==> config.mk <==
export PLATFORM = ihp-sg13g2
export DESIGN_NAME = rs_decoder
export DESIGN_NICKNAME = d
export VERILOG_FILES = /design/src/rtl/rs_decoder.sv
export SDC_FILE = /design/constraint.sdc
export NUM_CORES = 1
export LEC_CHECK = 0
export BUFFER_PORTS_ARGS = -buffer_cell sg13g2_buf_2
export CAP_MARGIN = 10
export CORE_UTILIZATION = 40
export CTS_BUF_LIST = sg13g2_buf_8 sg13g2_buf_16
export DETAILED_ROUTE_END_ITERATION = 16
export PLACE_DENSITY = 0.59
export SKIP_CTS_REPAIR_TIMING = 1
export SLEW_MARGIN = 20
export SYNTH_ARGS = -nofsm -noshare
export SYNTH_HDL_FRONTEND = slang
export SYNTH_SLANG_ARGS = --single-unit
==> constraint.sdc <==
create_clock -name clk -period 8.7 [get_ports clk]
set_input_delay 1.305 -clock clk [delete_from_list [all_inputs] [get_ports clk]]
set_output_delay 1.305 -clock clk [all_outputs]
set_load 0.05 [all_outputs]
==> src/rtl/rs_decoder.sv <==
// RS(7,5) single-symbol-correcting decoder over GF(8), primitive poly x^3+x+1.
// Correction is combinational; the error/uncorrectable flags are registered.
module rs_decoder (
  input  logic        clk,
  input  logic        reset,
  input  logic [20:0] codeword,
  output logic [20:0] corrected,
  output logic        err_detected,
  output logic        uncorrectable
);

  localparam logic [2:0] ALPHA   = 3'b010;
  localparam logic [2:0] ALPHA_2 = 3'b100;

  // Symbols store the x^0 coefficient in bit 2; the arithmetic below works on
  // the natural ordering (bit k = x^k), so symbols are bit-reversed on entry.
  function automatic logic [2:0] sym_to_poly(input logic [2:0] s);
    return {s[0], s[1], s[2]};
  endfunction

  function automatic logic [2:0] gf_mul(input logic [2:0] x, input logic [2:0] y);
    logic [4:0] p;
    p = '0;
    for (int i = 0; i < 3; i++) begin
      if (y[i]) p = p ^ ({2'b00, x} << i);
    end
    if (p[4]) p = p ^ 5'b10110;
    if (p[3]) p = p ^ 5'b01011;
    return p[2:0];
  endfunction

  function automatic logic [2:0] gf_log(input logic [2:0] v);
    logic [2:0] l;
    case (v)
      3'd1:    l = 3'd0;
      3'd2:    l = 3'd1;
      3'd4:    l = 3'd2;
      3'd3:    l = 3'd3;
      3'd6:    l = 3'd4;
      3'd7:    l = 3'd5;
      3'd5:    l = 3'd6;
      default: l = 3'd0;
    endcase
    return l;
  endfunction

  function automatic logic [2:0] gf_exp(input logic [2:0] l);
    logic [2:0] v;
    case (l)
      3'd0:    v = 3'd1;
      3'd1:    v = 3'd2;
      3'd2:    v = 3'd4;
      3'd3:    v = 3'd3;
      3'd4:    v = 3'd6;
      3'd5:    v = 3'd7;
      3'd6:    v = 3'd5;
      default: v = 3'd1;
    endcase
    return v;
  endfunction

  // Inputs never exceed 20, so two conditional subtractions suffice.
  function automatic logic [2:0] mod7(input logic [4:0] x);
    logic [4:0] t;
    t = x;
    if (t >= 5'd14)     t = t - 5'd14;
    else if (t >= 5'd7) t = t - 5'd7;
    return t[2:0];
  endfunction

  logic [2:0]  sym_poly [7];
  logic [2:0]  h1 [8];
  logic [2:0]  h2 [8];
  logic [2:0]  s1;
  logic [2:0]  s2;
  logic [2:0]  log_s1;
  logic [2:0]  log_s2;
  logic [2:0]  err_loc;
  logic [2:0]  mag_log;
  logic [2:0]  mag_sym;
  logic        syndrome_nz;
  logic        correctable;
  logic [20:0] fixed_word;
  logic        err_detected_reg;
  logic        uncorrectable_reg;

  // Horner evaluation of r(a) and r(a^2), highest-order symbol first.
  assign h1[7] = '0;
  assign h2[7] = '0;

  genvar gi;
  generate
    for (gi = 0; gi < 7; gi++) begin : g_syndrome
      assign sym_poly[gi] = sym_to_poly(codeword[3*gi +: 3]);
      assign h1[gi] = gf_mul(h1[gi+1], ALPHA) ^ sym_poly[gi];
      assign h2[gi] = gf_mul(h2[gi+1], ALPHA_2) ^ sym_poly[gi];
    end
  endgenerate

  assign s1 = h1[0];
  assign s2 = h2[0];

  assign syndrome_nz = (s1 != 3'd0) || (s2 != 3'd0);
  assign correctable = (s1 != 3'd0) && (s2 != 3'd0);

  // Location a^j = S2/S1 and magnitude e = S1^2/S2, done in the log domain.
  assign log_s1  = gf_log(s1);
  assign log_s2  = gf_log(s2);
  assign err_loc = mod7({2'b00, log_s2} + 5'd7 - {2'b00, log_s1});
  assign mag_log = mod7({1'b0, log_s1, 1'b0} + 5'd7 - {2'b00, log_s2});
  assign mag_sym = sym_to_poly(gf_exp(mag_log));

  generate
    for (gi = 0; gi < 7; gi++) begin : g_correct
      assign fixed_word[3*gi +: 3] = (correctable && (err_loc == 3'(gi)))
                                   ? (codeword[3*gi +: 3] ^ mag_sym)
                                   : codeword[3*gi +: 3];
    end
  endgenerate

  assign corrected = reset ? 21'd0 : fixed_word;

  always_ff @(posedge clk or posedge reset) begin
    if (reset) begin
      err_detected_reg  <= 1'b0;
      uncorrectable_reg <= 1'b0;
    end else begin
      err_detected_reg  <= syndrome_nz;
      uncorrectable_reg <= syndrome_nz && !correctable;
    end
  end

  assign err_detected  = err_detected_reg;
  assign uncorrectable = uncorrectable_reg;

endmodule

==> ihp-sg13g2_excerpts/config.mk <==
# Excerpt of ihp-sg13g2/config.mk
# The design's config.mk overrides what is set with ?=.
export DONT_USE_CELLS += \
sg13g2_lgcp_1 \
sg13g2_sighold \
sg13g2_slgcp_1 \
sg13g2_dfrbp_2
export CORE_MARGIN ?= 17.5
export PLACE_DENSITY ?= 0.65
export MIN_ROUTING_LAYER    ?= Metal2
export MAX_ROUTING_LAYER    ?= Metal5
==> ihp-sg13g2_excerpts/tech.lef <==
# Excerpt of ihp-sg13g2/lef/sg13g2_tech.lef
LAYER Metal1
  TYPE ROUTING ;
  DIRECTION HORIZONTAL ;
  PITCH 0.42 ;
  WIDTH 0.16 ;
END Metal1
LAYER Metal2
  TYPE ROUTING ;
  DIRECTION VERTICAL ;
  PITCH 0.48 ;
  WIDTH 0.20 ;
END Metal2
LAYER Metal3
  TYPE ROUTING ;
  DIRECTION HORIZONTAL ;
  PITCH 0.42 ;
  WIDTH 0.20 ;
END Metal3
LAYER Metal4
  TYPE ROUTING ;
  DIRECTION VERTICAL ;
  PITCH 0.48 ;
  WIDTH 0.20 ;
END Metal4
LAYER Metal5
  TYPE ROUTING ;
  DIRECTION HORIZONTAL ;
  PITCH 0.42 ;
  WIDTH 0.20 ;
END Metal5
# Excerpt of ihp-sg13g2/lef/sg13g2_stdcell.lef
SITE CoreSite
  CLASS CORE ;
  SIZE 0.48 BY 3.78 ;
END CoreSite
==> ihp-sg13g2_excerpts/setRC.tcl <==
# Excerpt of ihp-sg13g2/setRC.tcl
# kohm/um and pF/um, for estimates until the routed wires are extracted.
set_layer_rc -layer Metal2 -resistance 2.53519E-03 -capacitance 1.69121E-04
set_layer_rc -layer Metal3 -resistance 1.54329E-03 -capacitance 1.82832E-04
set_layer_rc -layer Metal4 -resistance 6.31424E-04 -capacitance 1.66454E-04
set_layer_rc -layer Metal5 -resistance 6.84051E-04 -capacitance 8.57431E-05
set_wire_rc -signal -resistance 2.07259E-03 -capacitance 1.73072E-04
set_wire_rc -clock -resistance 2.48603E-03 -capacitance 1.44812E-04
==> ihp-sg13g2_excerpts/cells.lib <==
/* An excerpt, not the whole library; the values are those that the flow read. It holds, for a
   selection of cell families, the type with the most instances after synthesis (run 1). Some cells
   of the worst setup path after synthesis (run 1) are included. Some of that path's arcs have their
   delay table, with only the index points near the path's slews and loads. Of an arc's conditions,
   only those that set its delay on the path are kept. The other tables are samples, cut to their
   first index points. Everything else is left out. */
/* ihp-sg13g2/lib/sg13g2_stdcell_typ_1p20V_25C.lib */
library (sg13g2_stdcell_typ_1p20V_25C) {
  delay_model : table_lookup;
  capacitive_load_unit (1,pf);
  leakage_power_unit : "1pW";
  time_unit : "1ns";
  voltage_unit : "1V";
  nom_temperature : 25;
  nom_voltage : 1.2;
  operating_conditions (sg13g2_stdcell_typ_1p20V_25C) {
    process : 1;
    temperature : 25;
    voltage : 1.2;
  }
  power_lut_template (POWER_7x7ds1) {
    variable_1 : input_transition_time;
    variable_2 : total_output_net_capacitance;
  }
  lu_table_template (TIMING_DELAY_7x7ds1) {
    variable_1 : input_net_transition;
    variable_2 : total_output_net_capacitance;
  }
  cell (sg13g2_a221oi_1) {
    area : 14.5152;
    pin (Y) {
      direction : "output";
      function : "!((A1*A2)+(B1*B2)+C1)";
      timing () {
        related_pin : "B2";
        timing_sense : negative_unate;
        timing_type : combinational;
        when : "(A1 * !A2 * B1 * !C1)";
        cell_rise (TIMING_DELAY_7x7ds1) {
          index_1 ("0.0186, 0.0966, 0.174");
          index_2 ("0.001, 0.0234");
          values ( \
            "0.107336, 0.3069", \
            "0.136267, 0.33759", \
            "0.157489, 0.364341" \
          );
        }
      }
    }
    pin (A1) {
      direction : "input";
      capacitance : 0.00296655;
    }
    pin (A2) {
      direction : "input";
      capacitance : 0.00300247;
    }
    pin (B1) {
      direction : "input";
      capacitance : 0.00292453;
    }
    pin (B2) {
      direction : "input";
      capacitance : 0.00302059;
    }
    pin (C1) {
      direction : "input";
      capacitance : 0.0028559;
    }
  }
  cell (sg13g2_mux2_1) {
    area : 18.144;
    cell_leakage_power : 246.339;
    pin (X) {
      direction : "output";
      function : "(!S*A0)+(S*A1)";
      timing () {
        related_pin : "S";
        timing_sense : negative_unate;
        timing_type : combinational;
        when : "(A0 * !A1)";
        cell_fall (TIMING_DELAY_7x7ds1) {
          index_1 ("0.0966, 0.174, 0.3294");
          index_2 ("0.001, 0.0234");
          values ( \
            "0.171992, 0.237997", \
            "0.193266, 0.259153", \
            "0.223782, 0.289763" \
          );
        }
      }
      internal_power () {
        related_pin : "S";
        rise_power (POWER_7x7ds1) {
          index_1 ("0.0186, 0.0966, 0.174");
          index_2 ("0.001, 0.0234");
          values ( \
            "0.00907677, 0.00945737", \
            "0.00898543, 0.00934673", \
            "0.00895423, 0.00924473" \
          );
        }
      }
    }
    pin (A0) {
      direction : "input";
      capacitance : 0.00278055;
    }
    pin (A1) {
      direction : "input";
      capacitance : 0.00288461;
    }
    pin (S) {
      direction : "input";
      capacitance : 0.00505031;
    }
  }
  cell (sg13g2_nand4_1) {
    area : 10.8864;
    pin (Y) {
      direction : "output";
      function : "!(A*B*C*D)";
      timing () {
        related_pin : "A";
        timing_sense : negative_unate;
        timing_type : combinational;
        cell_fall (TIMING_DELAY_7x7ds1) {
          index_1 ("0.0186, 0.0966");
          index_2 ("0.001, 0.0234");
          values ( \
            "0.0571422, 0.23621", \
            "0.0832838, 0.269501" \
          );
        }
      }
    }
    pin (A) {
      direction : "input";
      capacitance : 0.00287103;
    }
    pin (B) {
      direction : "input";
      capacitance : 0.00301034;
    }
    pin (C) {
      direction : "input";
      capacitance : 0.00302907;
    }
    pin (D) {
      direction : "input";
      capacitance : 0.00299934;
    }
  }
  cell (sg13g2_nor2_1) {
    area : 7.2576;
    cell_leakage_power : 82.9235;
    pin (Y) {
      direction : "output";
      function : "!(A+B)";
    }
    pin (A) {
      direction : "input";
      capacitance : 0.00304068;
    }
    pin (B) {
      direction : "input";
      capacitance : 0.00291906;
    }
  }
  cell (sg13g2_o21ai_1) {
    area : 9.072;
    cell_leakage_power : 126.64;
    pin (Y) {
      direction : "output";
      function : "!((A1+A2)*B1)";
    }
    pin (A1) {
      direction : "input";
      capacitance : 0.00337155;
    }
    pin (A2) {
      direction : "input";
      capacitance : 0.0033406;
    }
    pin (B1) {
      direction : "input";
      capacitance : 0.00320963;
    }
  }
  cell (sg13g2_xnor2_1) {
    area : 14.5152;
    cell_leakage_power : 194.767;
    pin (Y) {
      direction : "output";
      function : "!(A^B)";
      timing () {
        related_pin : "A";
        timing_sense : positive_unate;
        timing_type : combinational;
        when : "B";
        cell_rise (TIMING_DELAY_7x7ds1) {
          index_1 ("0.0186, 0.0966, 0.174, 0.3294");
          index_2 ("0.001, 0.0234, 0.039");
          values ( \
            "0.0729248, 0.140903, 0.184162", \
            "0.10391, 0.172873, 0.216345", \
            "0.125105, 0.195179, 0.238819", \
            "0.155739, 0.228027, 0.271689" \
          );
        }
      }
      timing () {
        related_pin : "A";
        timing_sense : non_unate;
        timing_type : combinational;
        cell_rise (TIMING_DELAY_7x7ds1) {
          index_1 ("0.0186, 0.0966, 0.174, 0.3294");
          index_2 ("0.001, 0.0234, 0.039, 0.0648");
          values ( \
            "0.0543961, 0.186415, 0.276347, 0.425112", \
            "0.0819378, 0.218583, 0.308879, 0.457737", \
            "0.0990472, 0.246367, 0.337443, 0.486359", \
            "0.12188, 0.295512, 0.392438, 0.544284" \
          );
        }
      }
      internal_power () {
        related_pin : "B";
        rise_power (POWER_7x7ds1) {
          index_1 ("0.0186, 0.0966");
          index_2 ("0.001, 0.0234");
          values ( \
            "0.00795466, 0.0079216", \
            "0.00761747, 0.00777512" \
          );
        }
      }
    }
    pin (A) {
      direction : "input";
      capacitance : 0.00562179;
    }
    pin (B) {
      direction : "input";
      capacitance : 0.00508831;
    }
  }
}
After elaboration in Yosys (flattened, before gate mapping)
Cells that the tools add are included.
{"block": "totals", "n_memories": 0, "latchBits": 0, "ramBits": 0, "register_bits": 2, "input_bits": 23, "rom_bits": 0, "word_cells": 121}
{"block": "op_classes", "bitwise": 36, "order_cmp": 4, "div": 0, "muxes": 33, "add_sub_neg": 8, "n_mul": 0, "n_shift": 0, "eq_ne": 24, "n_reduce_logical": 14}
{"op": "XOR 3 bit", "count": 19}
{"op": "one-hot mux 3 bit (6 select lines)", "count": 3}
{"op": "2-to-1 mux 3 bit", "count": 17}
{"op": "== test 3 bit, second input constant", "count": 14}
{"op": "inverter 2 bit", "count": 17}
{"op": "== test 3 x 2 -> 1 bit, second input constant", "count": 8}
{"op": "2-to-1 mux 2 bit", "count": 12}
{"op": "2-to-1 mux 21 bit", "count": 1}
{"op": "subtractor 3 bit, second input constant", "count": 4}
{"op": ">= comparator 5 x 3 -> 1 bit, second input constant", "count": 2}
{"op": ">= comparator 5 x 4 -> 1 bit, second input constant", "count": 2}
{"op": "logical AND 1 bit", "count": 9}
{"op": "== test 3 x 1 -> 1 bit, second input constant", "count": 2}
{"op": "nonzero test 3 bit", "count": 2}
{"op": "adder 4 x 3 -> 5 bit, second input constant", "count": 1}
{"op": "subtractor 4 x 3 -> 5 bit", "count": 1}
{"op": "subtractor 5 x 3 -> 5 bit", "count": 1}
{"op": "adder 3 x 3 -> 4 bit, second input constant", "count": 1}
{"op": "zero test 3 bit", "count": 1}
{"op": "zero test 1 bit", "count": 1}
{"op": "logical OR 1 bit", "count": 1}

Longest topological paths before layout
Gate-level depths: netlist (run 1).
{"block": "depth", "ltp_word": 41, "ltp_mapped": 18, "depth_no_buf": 12}

Worst setup path after synthesis (run 1)
OpenSTA, ideal clock, no wires.
{"block": "synth_path", "path_type": "input -> output", "start": "input codeword[17]", "end": "output corrected[11]", "slack_ns": 3.559, "arrival_time_ns": 3.836, "t_required_ns": 7.395, "path_buffers": 2, "path_stages": 14, "path_cell_list": "xnor2_1 -> xnor2_1 -> xnor2_1 -> xnor2_1 -> xnor2_1 -> mux2_1 -> buf_8 -> buf_8 -> a221oi_1 -> or4_1 -> nand4_1 -> or4_1 -> or3_2 -> a21oi_1"}
{"block": "synth_via", "elab_chain_cells": 28}
{"item": "from (decl)", "line_no": "6", "rtl": "input logic [20:0] codeword,"}
{"item": "XOR 3 bit", "line_no": "96", "rtl": "assign h2[gi] = gf_mul(h2[gi+1], ALPHA_2) ^ sym_poly[gi];"}
{"item": "inverter 2 bit (no line)"}
{"item": "2-to-1 mux 3 bit", "line_no": "27", "rtl": "if (p[4]) p = p ^ 5'b10110;"}
{"item": "XOR 3 bit", "line_no": "96"}
{"item": "2-to-1 mux 3 bit", "line_no": "27"}
{"item": "inverter 2 bit (no line)"}
{"item": "2-to-1 mux 2 bit", "line_no": "28", "rtl": "if (p[3]) p = p ^ 5'b01011;"}
{"item": "XOR 3 bit", "line_no": "96"}
{"item": "(+12 left out)"}
{"item": "subtractor 4 x 3 -> 5 bit (tied with other cells)", "line_no": "109", "rtl": "assign err_loc = mod7({2'b00, log_s2} + 5'd7 - {2'b00, log_s1});"}
{"item": ">= comparator 5 x 3 -> 1 bit (tied with other cells)", "line_no": "67", "rtl": "else if (t >= 5'd7) t = t - 5'd7;"}
{"item": "2-to-1 mux 3 bit, on equally long branches", "line_no": "67, 66"}
{"item": "2-to-1 mux 3 bit (tied with other cells)", "line_no": "66", "rtl": "if (t >= 5'd14) t = t - 5'd14;"}
{"item": "== test 3 x 2 -> 1 bit or one-hot mux 3 bit (6 select lines) (tied branches)", "line_no": "115, 49"}
{"item": "logical AND 1 bit or XOR 3 bit (tied branches)", "line_no": "115, 116"}
{"item": "2-to-1 mux 3 bit (*)", "line_no": "116", "rtl": "? (codeword[3*gi +: 3] ^ mag_sym)"}
{"item": "2-to-1 mux 21 bit (*)", "line_no": "121", "rtl": "assign corrected = reset ? 21'd0 : fixed_word;"}
{"item": "to (decl)", "line_no": "7", "rtl": "output logic [20:0] corrected,"}
Mark *: on every way between the ends. The rest lies on a longest branch, timed or not.

Worst setup path in the final report (run 1)
{"block": "layout_path", "start": "input codeword[17]", "end": "output corrected[7]"}
The elaborated chain is that of the path after synthesis.

The excerpt's cells in the synthesized netlist (run 1)
{"lib_cell": "xnor2_1", "count": 60, "area_um2": 870.9}
{"lib_cell": "nor2_1", "count": 45, "area_um2": 326.6}
{"lib_cell": "mux2_1", "count": 30, "area_um2": 544.3}
{"lib_cell": "o21ai_1", "count": 24, "area_um2": 217.7}
{"lib_cell": "a221oi_1", "count": 11, "area_um2": 159.7}
{"lib_cell": "nand4_1", "count": 7, "area_um2": 76.2}
{"lib_cell": "other types (29)", "count": 236, "area_um2": 2597.7}
{"lib_cell": "all cells", "count": 413, "area_um2": 4793.2}

Cell delays on the worst setup path before layout (run 1)
OpenSTA, ideal clock, no wires.
{"block": "synth_path_start", "path_type": "input -> output", "input_arrival_ns": 1.3050}
{"lib_cell": "xnor2_1", "arc": "A -> Y", "edge_in_out": "fall -> rise", "in_slew_ns": 0.0000, "fanout": 2, "load_cap_pF": 0.0113, "arc_delay_ns": 0.1081}
{"lib_cell": "xnor2_1", "arc": "A -> Y", "edge_in_out": "rise -> rise", "in_slew_ns": 0.1211, "fanout": 1, "load_cap_pF": 0.0056, "arc_delay_ns": 0.1250}
{"lib_cell": "xnor2_1", "arc": "A -> Y", "edge_in_out": "rise -> rise", "in_slew_ns": 0.0852, "fanout": 6, "load_cap_pF": 0.0320, "arc_delay_ns": 0.2636}
{"lib_cell": "xnor2_1", "arc": "B -> Y", "edge_in_out": "rise -> rise", "in_slew_ns": 0.2894, "fanout": 6, "load_cap_pF": 0.0238, "arc_delay_ns": 0.2974}
{"lib_cell": "xnor2_1", "arc": "A -> Y", "edge_in_out": "rise -> rise", "in_slew_ns": 0.2585, "fanout": 4, "load_cap_pF": 0.0157, "arc_delay_ns": 0.2175}
{"lib_cell": "mux2_1", "arc": "S -> X", "edge_in_out": "rise -> fall", "in_slew_ns": 0.1803, "fanout": 1, "load_cap_pF": 0.0084, "arc_delay_ns": 0.2163}
{"lib_cell": "buf_8", "arc": "A -> X", "edge_in_out": "fall -> fall", "in_slew_ns": 0.0510, "fanout": 9, "load_cap_pF": 0.0322, "arc_delay_ns": 0.0896}
{"lib_cell": "buf_8", "arc": "A -> X", "edge_in_out": "fall -> fall", "in_slew_ns": 0.0286, "fanout": 10, "load_cap_pF": 0.0297, "arc_delay_ns": 0.0779}
{"lib_cell": "a221oi_1", "arc": "B2 -> Y", "edge_in_out": "fall -> rise", "in_slew_ns": 0.0270, "fanout": 1, "load_cap_pF": 0.0025, "arc_delay_ns": 0.1237}
{"lib_cell": "or4_1", "arc": "D -> X", "edge_in_out": "rise -> rise", "in_slew_ns": 0.1013, "fanout": 1, "load_cap_pF": 0.0029, "arc_delay_ns": 0.1017}
{"lib_cell": "nand4_1", "arc": "A -> Y", "edge_in_out": "rise -> fall", "in_slew_ns": 0.0264, "fanout": 5, "load_cap_pF": 0.0133, "arc_delay_ns": 0.1582}
{"lib_cell": "or4_1", "arc": "D -> X", "edge_in_out": "fall -> fall", "in_slew_ns": 0.1803, "fanout": 4, "load_cap_pF": 0.0111, "arc_delay_ns": 0.2316}
{"lib_cell": "or3_2", "arc": "C -> X", "edge_in_out": "fall -> fall", "in_slew_ns": 0.0694, "fanout": 1, "load_cap_pF": 0.0030, "arc_delay_ns": 0.1705}
{"lib_cell": "a21oi_1", "arc": "A2 -> Y", "edge_in_out": "fall -> rise", "in_slew_ns": 0.0410, "fanout": 1, "load_cap_pF": 0.0500, "arc_delay_ns": 0.3501}
{"block": "synth_path_end", "arrival_time_ns": 3.8361, "t_required_ns": 7.3950, "slack_ns": 3.5589}

==> impl_metrics.env, run 1 <==
export IMPL_fin_setup_tns_ns=0
export IMPL_drt_total_wl_um=12000
export IMPL_synth_top_area_share_pct=18.2
export IMPL_hold_ws_ns=1.57
export IMPL_initial_core_util_pct=41.6
export IMPL_grt_remaining_overflow=0
export IMPL_synth_commonest_cells="60 x xnor2_1, 45 x nor2_1, 30 x mux2_1, 28 x nor3_1"
export IMPL_wl_metal3_um=5330
export IMPL_synth_comb_area_leader="simple AND/OR/NAND/NOR gates"
export IMPL_metal4_length_um=580
export IMPL_antenna_found_initial=0
export IMPL_cp_required_ns=7.39
export IMPL_critPathArrivalTime_ns=4.51
export IMPL_boundaryPins=46
export IMPL_hold_path_class="in -> async"
export IMPL_cts_made_buffers=3
export IMPL_clock_sinks=2
export IMPL_cts_buffer_depth=2
export IMPL_die_y_um=144
export IMPL_syn_avg_cell_area_um2=11.6
export IMPL_synthSimpleGateAreaFrac_pct=36.6
export IMPL_startpoint="codeword[17]"
export IMPL_crit_end="corrected[7]"
export IMPL_max_freq_mhz=172
export IMPL_fp_dieW_um=144
export IMPL_end_kind="output port"
export IMPL_grt_max_degree=9
export IMPL_clk_pin_slew_ns=0.02
export IMPL_grt_pass1_wl_um=18700
export IMPL_core_rowCount=28
export IMPL_grt_usage_pct=7.47
export IMPL_tightest_slew_ns=0.508
export IMPL_wl_per_cell_um=26.4
export IMPL_wl_metal2_um=6020
export IMPL_cts_tree="done"
export IMPL_yosysWarnings=1
export IMPL_io_buffer_count=45
export IMPL_core_area_um2=11500
export IMPL_vias=3047
export IMPL_hold_viol=0
export IMPL_design_area_um2=4990
export IMPL_drv_fanout=0
export IMPL_synth_seq_cells=2
export IMPL_firstDrtPassIters=4
export IMPL_hpwl_um=10100
export IMPL_synth_distinct_cells=35
export IMPL_synth_cell_area_um2=4790
export IMPL_maxSlewViolCount=0
export IMPL_syn_to_final_growth_pct=4.13
export IMPL_taps=0
export IMPL_synth_area_leader_cell="xnor2_1"
export IMPL_viasPerCell=6.73
export IMPL_syn_nets=436
export IMPL_diodes=0
export IMPL_fin_crit_ns=5.81
export IMPL_synthMuxAreaShare_pct=12.6
export IMPL_yosys_area_share_xor_xnor_pct=22.4
export IMPL_synth_compound_area_share_pct=15.7
export IMPL_slew_headroom_pct=79.8
export IMPL_setup_viol=0
export IMPL_yosysSeqAreaShare_pct=2.04
export IMPL_crit_type="in -> out"
export IMPL_first_global_vias=2953
export IMPL_antenna_left=0
export IMPL_drive_gt1_share_pct=12.1
export IMPL_dp_cells=450
export IMPL_rsz0062_at_grt="false"
export IMPL_drc=0
export IMPL_max_cap_violations=0
export IMPL_cp_max_fo=8
export IMPL_drtIter0Drc=242
export IMPL_synth_most_common_cell="xnor2_1"
export IMPL_htreeDepth=1
export IMPL_syn_inst=413
export IMPL_dieArea_um2=20900
export IMPL_post_route_period_util_pct=66.8
export IMPL_nets=478
export IMPL_gp_congestion=0.496
export IMPL_synth_top_cells_by_area="xnor2_1 18%, mux2_1 11%, nor2_1 6.8%"
export IMPL_dpl_cell_area_um2=4920
export IMPL_clockRootBuffer="buf_8"
export IMPL_synthFlopType="dfrbpq_1"
export IMPL_crit_path_start_kind="primary input"
export IMPL_fin_cells=453
export IMPL_status="completed"
[layout make-up]
class	instances	area (um^2)
fillers	776	6540
inverters	1	5.44
clock buffers	3	70.8
multi-input cells	371	4180
flip-flops and latches	2	98.0
repair buffers	76	633
[logic make-up (layout without fill, tap and decap cells)]
| group | count (synthesis) | after routing |
|---|---|---|
| and+or+nand+nor | 193 | 193 |
| muxes | 32 | 32 |
| DFF | 2 | 2 |
| buffers and inverters | 40 | 80 |
| xor gates and xnor gates | 74 | 74 |
| AOI/OAI and AO/OA | 72 | 72 |
[critical path, cell delays in order]
cell	delay (ns)
buf_2	0.08
xnor2_1	0.14
xnor2_1	0.13
xnor2_1	0.33
xnor2_1	0.39
xnor2_1	0.27
mux2_1	0.31
buf_1	0.17
nor2_1	0.27
o21ai_1	0.12
a221oi_1	0.16
nor2b_1	0.36
or4_1	0.17
mux2_1	0.16
buf_2	0.14
[per-layer routing]
layer	part of all wire (%)	up-vias	GRT usage [%]
Metal1	-	1546	-
Metal2	50	1372	18.7
Metal3	44	123	11.8
Metal4	4.8	6	0.197
Metal5	0.34	-	0
[how the worst min path moves through the flow]
stage,slack [ns],from,endpoint
4_1_cts,1.57,reset,err_detected
2_1_floorplan,1.54,reset,err_detected
6_report,1.57,reset,err_detected
5_1_grt,1.60,reset,err_detected
3_5_place_dp,1.59,uncorrectable,uncorrectable
3_3_place_gp,1.59,err_detected,err_detected
[cell usage in the layout (no fill, tap or decap)]
master    count
xnor2_1      60
nor2_1       45
buf_2        45
buf_1        31
mux2_1       30
nor3_1       28
nand2_1      24
o21ai_1      24
nand3_1      23
nor2b_1      19
a21oi_1      19
xor2_1       14
a22oi_1      13
nor4_1       11
a221oi_1     11
nand4_1       7
and2_1        6
nand2b_1      6
or2_1         5
or3_1         5
a21o_1        5
or4_1         4
or4_2         3
buf_8         3
and4_1        2
and3_1        2
dfrbpq_1      2
nand2_2       1
mux2_2        1
mux4_1        1
nor3_2        1
or3_2         1
inv_1         1
[per-stage QoR]
stage	util [%]	setup slack, ns
global route	43.3	2.62
floorplan	-	3.56
global placement	42.7	2.89
finish	43.3	2.89
detailed placement	42.7	2.93
CTS	43.3	2.91
Power of run 1 is left out: the tool's default activity adds up to more than one toggle a clock period on the data nets, which glitch-free logic cannot reach.
==> run 2: changes to the inputs <==
- PLACE_DENSITY: 0.59 -> 0.62
- clock period: 8.7 -> 5.13 ns (I/O delays scaled with it)
==> run 2 against run 1 <==
- utilization up 0.079 points
- worst setup slack worse by 2.5 ns
- final area up 0.18%
- count of clock-buffer cells in the layout unchanged
==> impl_metrics.env, run 2 (synthesis results as in run 1) <==
export IMPL_grtUsagemetal4_pct=0
export IMPL_max_freq_mhz=211
export IMPL_initial_core_util_pct=41.6
export IMPL_hpwl_um=9930
export IMPL_crit_path_start_kind="primary input"
export IMPL_fin_setup_tns_ns=0
export IMPL_cp_required_ns=4.36
export IMPL_busiest_layer="Metal2"
export IMPL_multi_input_area_um2=4180
export IMPL_rsz0062_at_grt="false"
export IMPL_crit_type="in -> out"
export IMPL_hold_viol=0
export IMPL_clockRootBuffer="buf_8"
export IMPL_cts_tree="done"
export IMPL_clock_sinks=2
export IMPL_grtUsagemetal2_pct=20.2
export IMPL_setup_viol=0
export IMPL_cts_made_buffers=3
export IMPL_tightest_slew_ns=0.438
export IMPL_hold_path_class="in -> async"
export IMPL_diodes=0
export IMPL_grt_pass1_wl_um=19400
export IMPL_register_area_um2=98.0
export IMPL_grt_usage_pct=7.64
export IMPL_drv_fanout=0
export IMPL_drt_total_wl_um=12000
export IMPL_gp_congestion=0.513
export IMPL_hold_ws_ns=1.07
export IMPL_boundaryPins=46
export IMPL_grt_remaining_overflow=0
export IMPL_fp_dieW_um=144
export IMPL_viasPerCell=6.72
export IMPL_taps=0
export IMPL_max_cap_violations=0
export IMPL_vias=3050
export IMPL_antenna_found_initial=0
export IMPL_end_kind="output port"
export IMPL_core_area_um2=11500
export IMPL_fillers=761
export IMPL_drtIter0Drc=251
export IMPL_io_buffer_count=45
export IMPL_fin_cells=454
export IMPL_core_rowCount=28
export IMPL_layout_cells_most_common="xnor2_1"
export IMPL_post_route_period_util_pct=92.3
export IMPL_cts_buffer_depth=2
export IMPL_dieArea_um2=20900
export IMPL_status="completed"
export IMPL_wl_per_cell_um=26.4
export IMPL_drc=0
export IMPL_die_y_um=144
export IMPL_fin_crit_ns=4.73
export IMPL_maxSlewViolCount=0
export IMPL_critPathArrivalTime_ns=3.96
export IMPL_htreeDepth=1
export IMPL_syn_to_final_growth_pct=4.31
export IMPL_antenna_left=0
export IMPL_cp_max_fo=8
export IMPL_startpoint="codeword[17]"
export IMPL_firstDrtPassIters=4
export IMPL_nets=479
export IMPL_drive_gt1_share_pct=12.3
export IMPL_dp_cells=451
export IMPL_metal3_usage_pct=11.4
export IMPL_clk_pin_slew_ns=0.02
export IMPL_layout_common_cells="60 x xnor2_1, 46 x buf_2, 45 x nor2_1"
export IMPL_first_global_vias=3078
export IMPL_slew_headroom_pct=82.5
export IMPL_grt_max_degree=9
[run 2: area by class of cell]
| type | instances | share of cell area [%] |
|---|---|---|
| inverters | 1 | 0.109 |
| repair buffers | 77 | 12.8 |
| clock buffers | 3 | 1.42 |
| multi-input cells | 371 | 83.7 |
| flip-flops and latches | 2 | 1.96 |
[run 2: metrics by stage]
| stage | setup slack [ns] | util [%] | area [um^2] |
|---|---|---|---|
| after detailed placement | 0.401 | 42.7 | 4930 |
| after floorplan | 1.06 | - | 4790 |
| final | 0.396 | 43.4 | 5000 |
| after global placement | 0.434 | 42.7 | 4930 |
| after CTS | 0.421 | 43.4 | 5000 |
| after global routing | 0.176 | 43.4 | 5000 |
[run 2: final timing paths]
path                                 end  slack (ns)
setup / recovery            corrected[5]        0.40
hold / removal              err_detected        1.07
max in group asynchronous  uncorrectable        4.04
min in group clk            err_detected        1.09
[run 2: routing by layer]
metal | part of all wire, % | wire, um | vias to the layer above
Metal2 | 53 | 6380 | 1402
Metal5 | 0 | 0 | -
Metal1 | - | - | 1548
Metal3 | 43 | 5090 | 100
Metal4 | 4.1 | 496 | 0
[run 2: worst max-delay path, cell delays in order]
cell,delay (ns)
buf_2,0.08
xnor2_1,0.14
xnor2_1,0.13
xnor2_1,0.33
xnor2_1,0.39
xnor2_1,0.28
mux2_1,0.27
buf_1,0.18
a221oi_1,0.12
or4_2,0.14
nand4_1,0.27
or4_1,0.29
nor3_1,0.22
mux2_1,0.21
buf_2,0.14
Power of run 2 is left out for the same reason.
==> run 3: changes to the inputs <==
- ABC_AREA: unset -> 1
- PLACE_DENSITY: 0.62 -> 0.71
- SETUP_SLACK_MARGIN: unset -> 0.1
==> run 3 against run 2 <==
- first-iteration DRC count shrank 51%
- via count is 32% lower
- fmax is 3.0% higher
- sequential share of layout area rose by 0.74 points
- hold slack improved by 0.028 ns
- die area decreased by 26%
- final cell count fell by 17%
- area after synthesis shrank 34%
==> impl_metrics.env, run 3 <==
export IMPL_grt_usage_pct=6.31
export IMPL_drv_fanout=0
export IMPL_drc=0
export IMPL_synth_distinct_cells=25
export IMPL_fin_crit_ns=4.60
export IMPL_diodes=0
export IMPL_wl_metal2_um=3630
export IMPL_cp_top_family="simple AND/OR/NAND/NOR gates"
export IMPL_hold_viol=0
export IMPL_syn_avg_cell_area_um2=9.67
export IMPL_synth_commonest_cells="99 x nand2_1, 43 x nand3_1, 37 x xnor2_1, 23 x nand2_2, 21 x inv_1"
export IMPL_fp_dieW_um=124
export IMPL_core_rowCount=23
export IMPL_place_ws_ns=0.557
export IMPL_setup_viol=0
export IMPL_synthFlopType="dfrbpq_1"
export IMPL_nets=402
export IMPL_max_cap_violations=0
export IMPL_cpMostUsedCell="nand2_1"
export IMPL_synth_top_area_share_pct=22.6
export IMPL_hold_end="err_detected"
export IMPL_critPathArrivalTime_ns=3.83
export IMPL_cts_made_buffers=3
export IMPL_critPathBufInv=4
export IMPL_io_buffer_count=45
export IMPL_fin_util_pct=46.9
export IMPL_layout_common_cells="99 x nand2_1, 45 x buf_2, 43 x nand3_1"
export IMPL_yosysSeqAreaShare_pct=3.08
export IMPL_slew_headroom_pct=88.1
export IMPL_drive_gt1_share_pct=22.3
export IMPL_metal4_length_um=93
export IMPL_max_freq_mhz=218
export IMPL_holdPathStages=6
export IMPL_grt_remaining_overflow=0
export IMPL_rsz0062_at_grt="false"
export IMPL_grt_pass1_wl_um=11700
export IMPL_initial_core_util_pct=41.2
export IMPL_antenna_left=0
export IMPL_synth_cell_area_um2=3180
export IMPL_max_stage_delay_ns=0.23
export IMPL_firstDrtPassIters=4
export IMPL_cp_required_ns=4.36
export IMPL_drtIter0Drc=123
export IMPL_worst_slack_ns=0.534
export IMPL_htreeDepth=1
export IMPL_core_area_um2=7720
export IMPL_synth_most_common_cell="nand2_1"
export IMPL_synth_seq_cells=2
export IMPL_fin_setup_tns_ns=0
export IMPL_syn_inst=329
export IMPL_tightest_slew_ns=0.299
export IMPL_cp_max_fo=8
export IMPL_crit_path_start_kind="primary input"
export IMPL_status="completed"
export IMPL_synth_top_cells_by_area="nand2_1 23%, xnor2_1 17%, nand3_1 12%"
export IMPL_layout_cells_most_common="nand2_1"
export IMPL_hpwl_um=6190
export IMPL_gp_congestion=0.561
export IMPL_viasPerCell=5.51
export IMPL_grt_max_degree=9
export IMPL_dieArea_um2=15400
export IMPL_clk_pin_slew_ns=0.02
export IMPL_taps=0
export IMPL_crit_slowest_cell="buf_1"
export IMPL_first_global_vias=2056
export IMPL_vias=2078
export IMPL_post_route_period_util_pct=89.6
export IMPL_antenna_found_initial=0
export IMPL_maxSlewViolCount=0
export IMPL_die_y_um=124
export IMPL_cts_tree="done"
export IMPL_drt_total_wl_um=7140
export IMPL_wl_metal3_um=3410
export IMPL_yosysWarnings=1
export IMPL_end_kind="output port"
export IMPL_syn_to_final_growth_pct=13.9
export IMPL_hold_path_class="in -> reg"
export IMPL_hold_start="codeword[2]"
export IMPL_syn_nets=352
export IMPL_crit_type="in -> out"
export IMPL_boundaryPins=46
export IMPL_hold_ws_ns=1.10
export IMPL_cts_buffer_depth=2
export IMPL_clockRootBuffer="buf_8"
export IMPL_synth_area_leader_cell="nand2_1"
export IMPL_wl_per_cell_um=18.9
export IMPL_clock_sinks=2
## run 3: cell count changes after synthesis, moves of 12 or more
cell / before / now
a22oi_1: 13 / 0
buf_1: 14 / 1
buf_4: 12 / 0
inv_1: 1 / 21
mux2_1: 30 / 0
nand2_1: 24 / 99
nand2_2: 1 / 23
nand2b_1: 6 / 18
nand3_1: 23 / 43
nor2_1: 45 / 17
nor3_1: 28 / 2
o21ai_1: 24 / 6
xnor2_1: 60 / 37
## run 3: cell type report
| cell class | count | area [um^2] |
|---|---|---|
| Clock buffer | 3 | 70.8 |
| Fill cell | 527 | 4100 |
| Inverter | 22 | 122 |
| Multi-Input combinational cell | 299 | 2880 |
| Sequential cell | 2 | 98.0 |
| Timing Repair Buffer | 51 | 452 |
## run 3: kinds of logic (layout without fill, tap and decap cells)
family	after synthesis	in the layout	synth area share [%]
XOR/XNOR	48	48	21.9
AND/OR/NAND/NOR	225	225	60.9
AO/OA/AOI/OAI	26	26	7.75
buffers and inverters	28	76	6.39
flip-flops	2	2	3.08
## run 3: worst max path at each step
stage,start,to,cells past startpoint
2_1_floorplan,codeword[18],corrected[10],24
3_3_place_gp,codeword[18],corrected[8],26
3_5_place_dp,codeword[18],corrected[10],32
4_1_cts,codeword[18],corrected[10],32
5_1_grt,codeword[18],corrected[10],29
6_report,codeword[18],corrected[10],31
## run 3: layer usage
metal | vias up | global-route usage, % | share of wire [%]
Metal1 | 1141 | - | -
Metal2 | 922 | 15.2 | 51
Metal3 | 15 | 10.6 | 48
Metal4 | 0 | 0 | 1.3
Metal5 | - | 0 | 0
## run 3: stage by stage
stage                     area [um^2]  instances
after floorplan                  3180        329
after global placement           3550        374
after detailed placement         3550        374
after CTS                        3620        377
after global routing             3620        377
final                            3620        377
Power of run 3 is left out for the same reason.
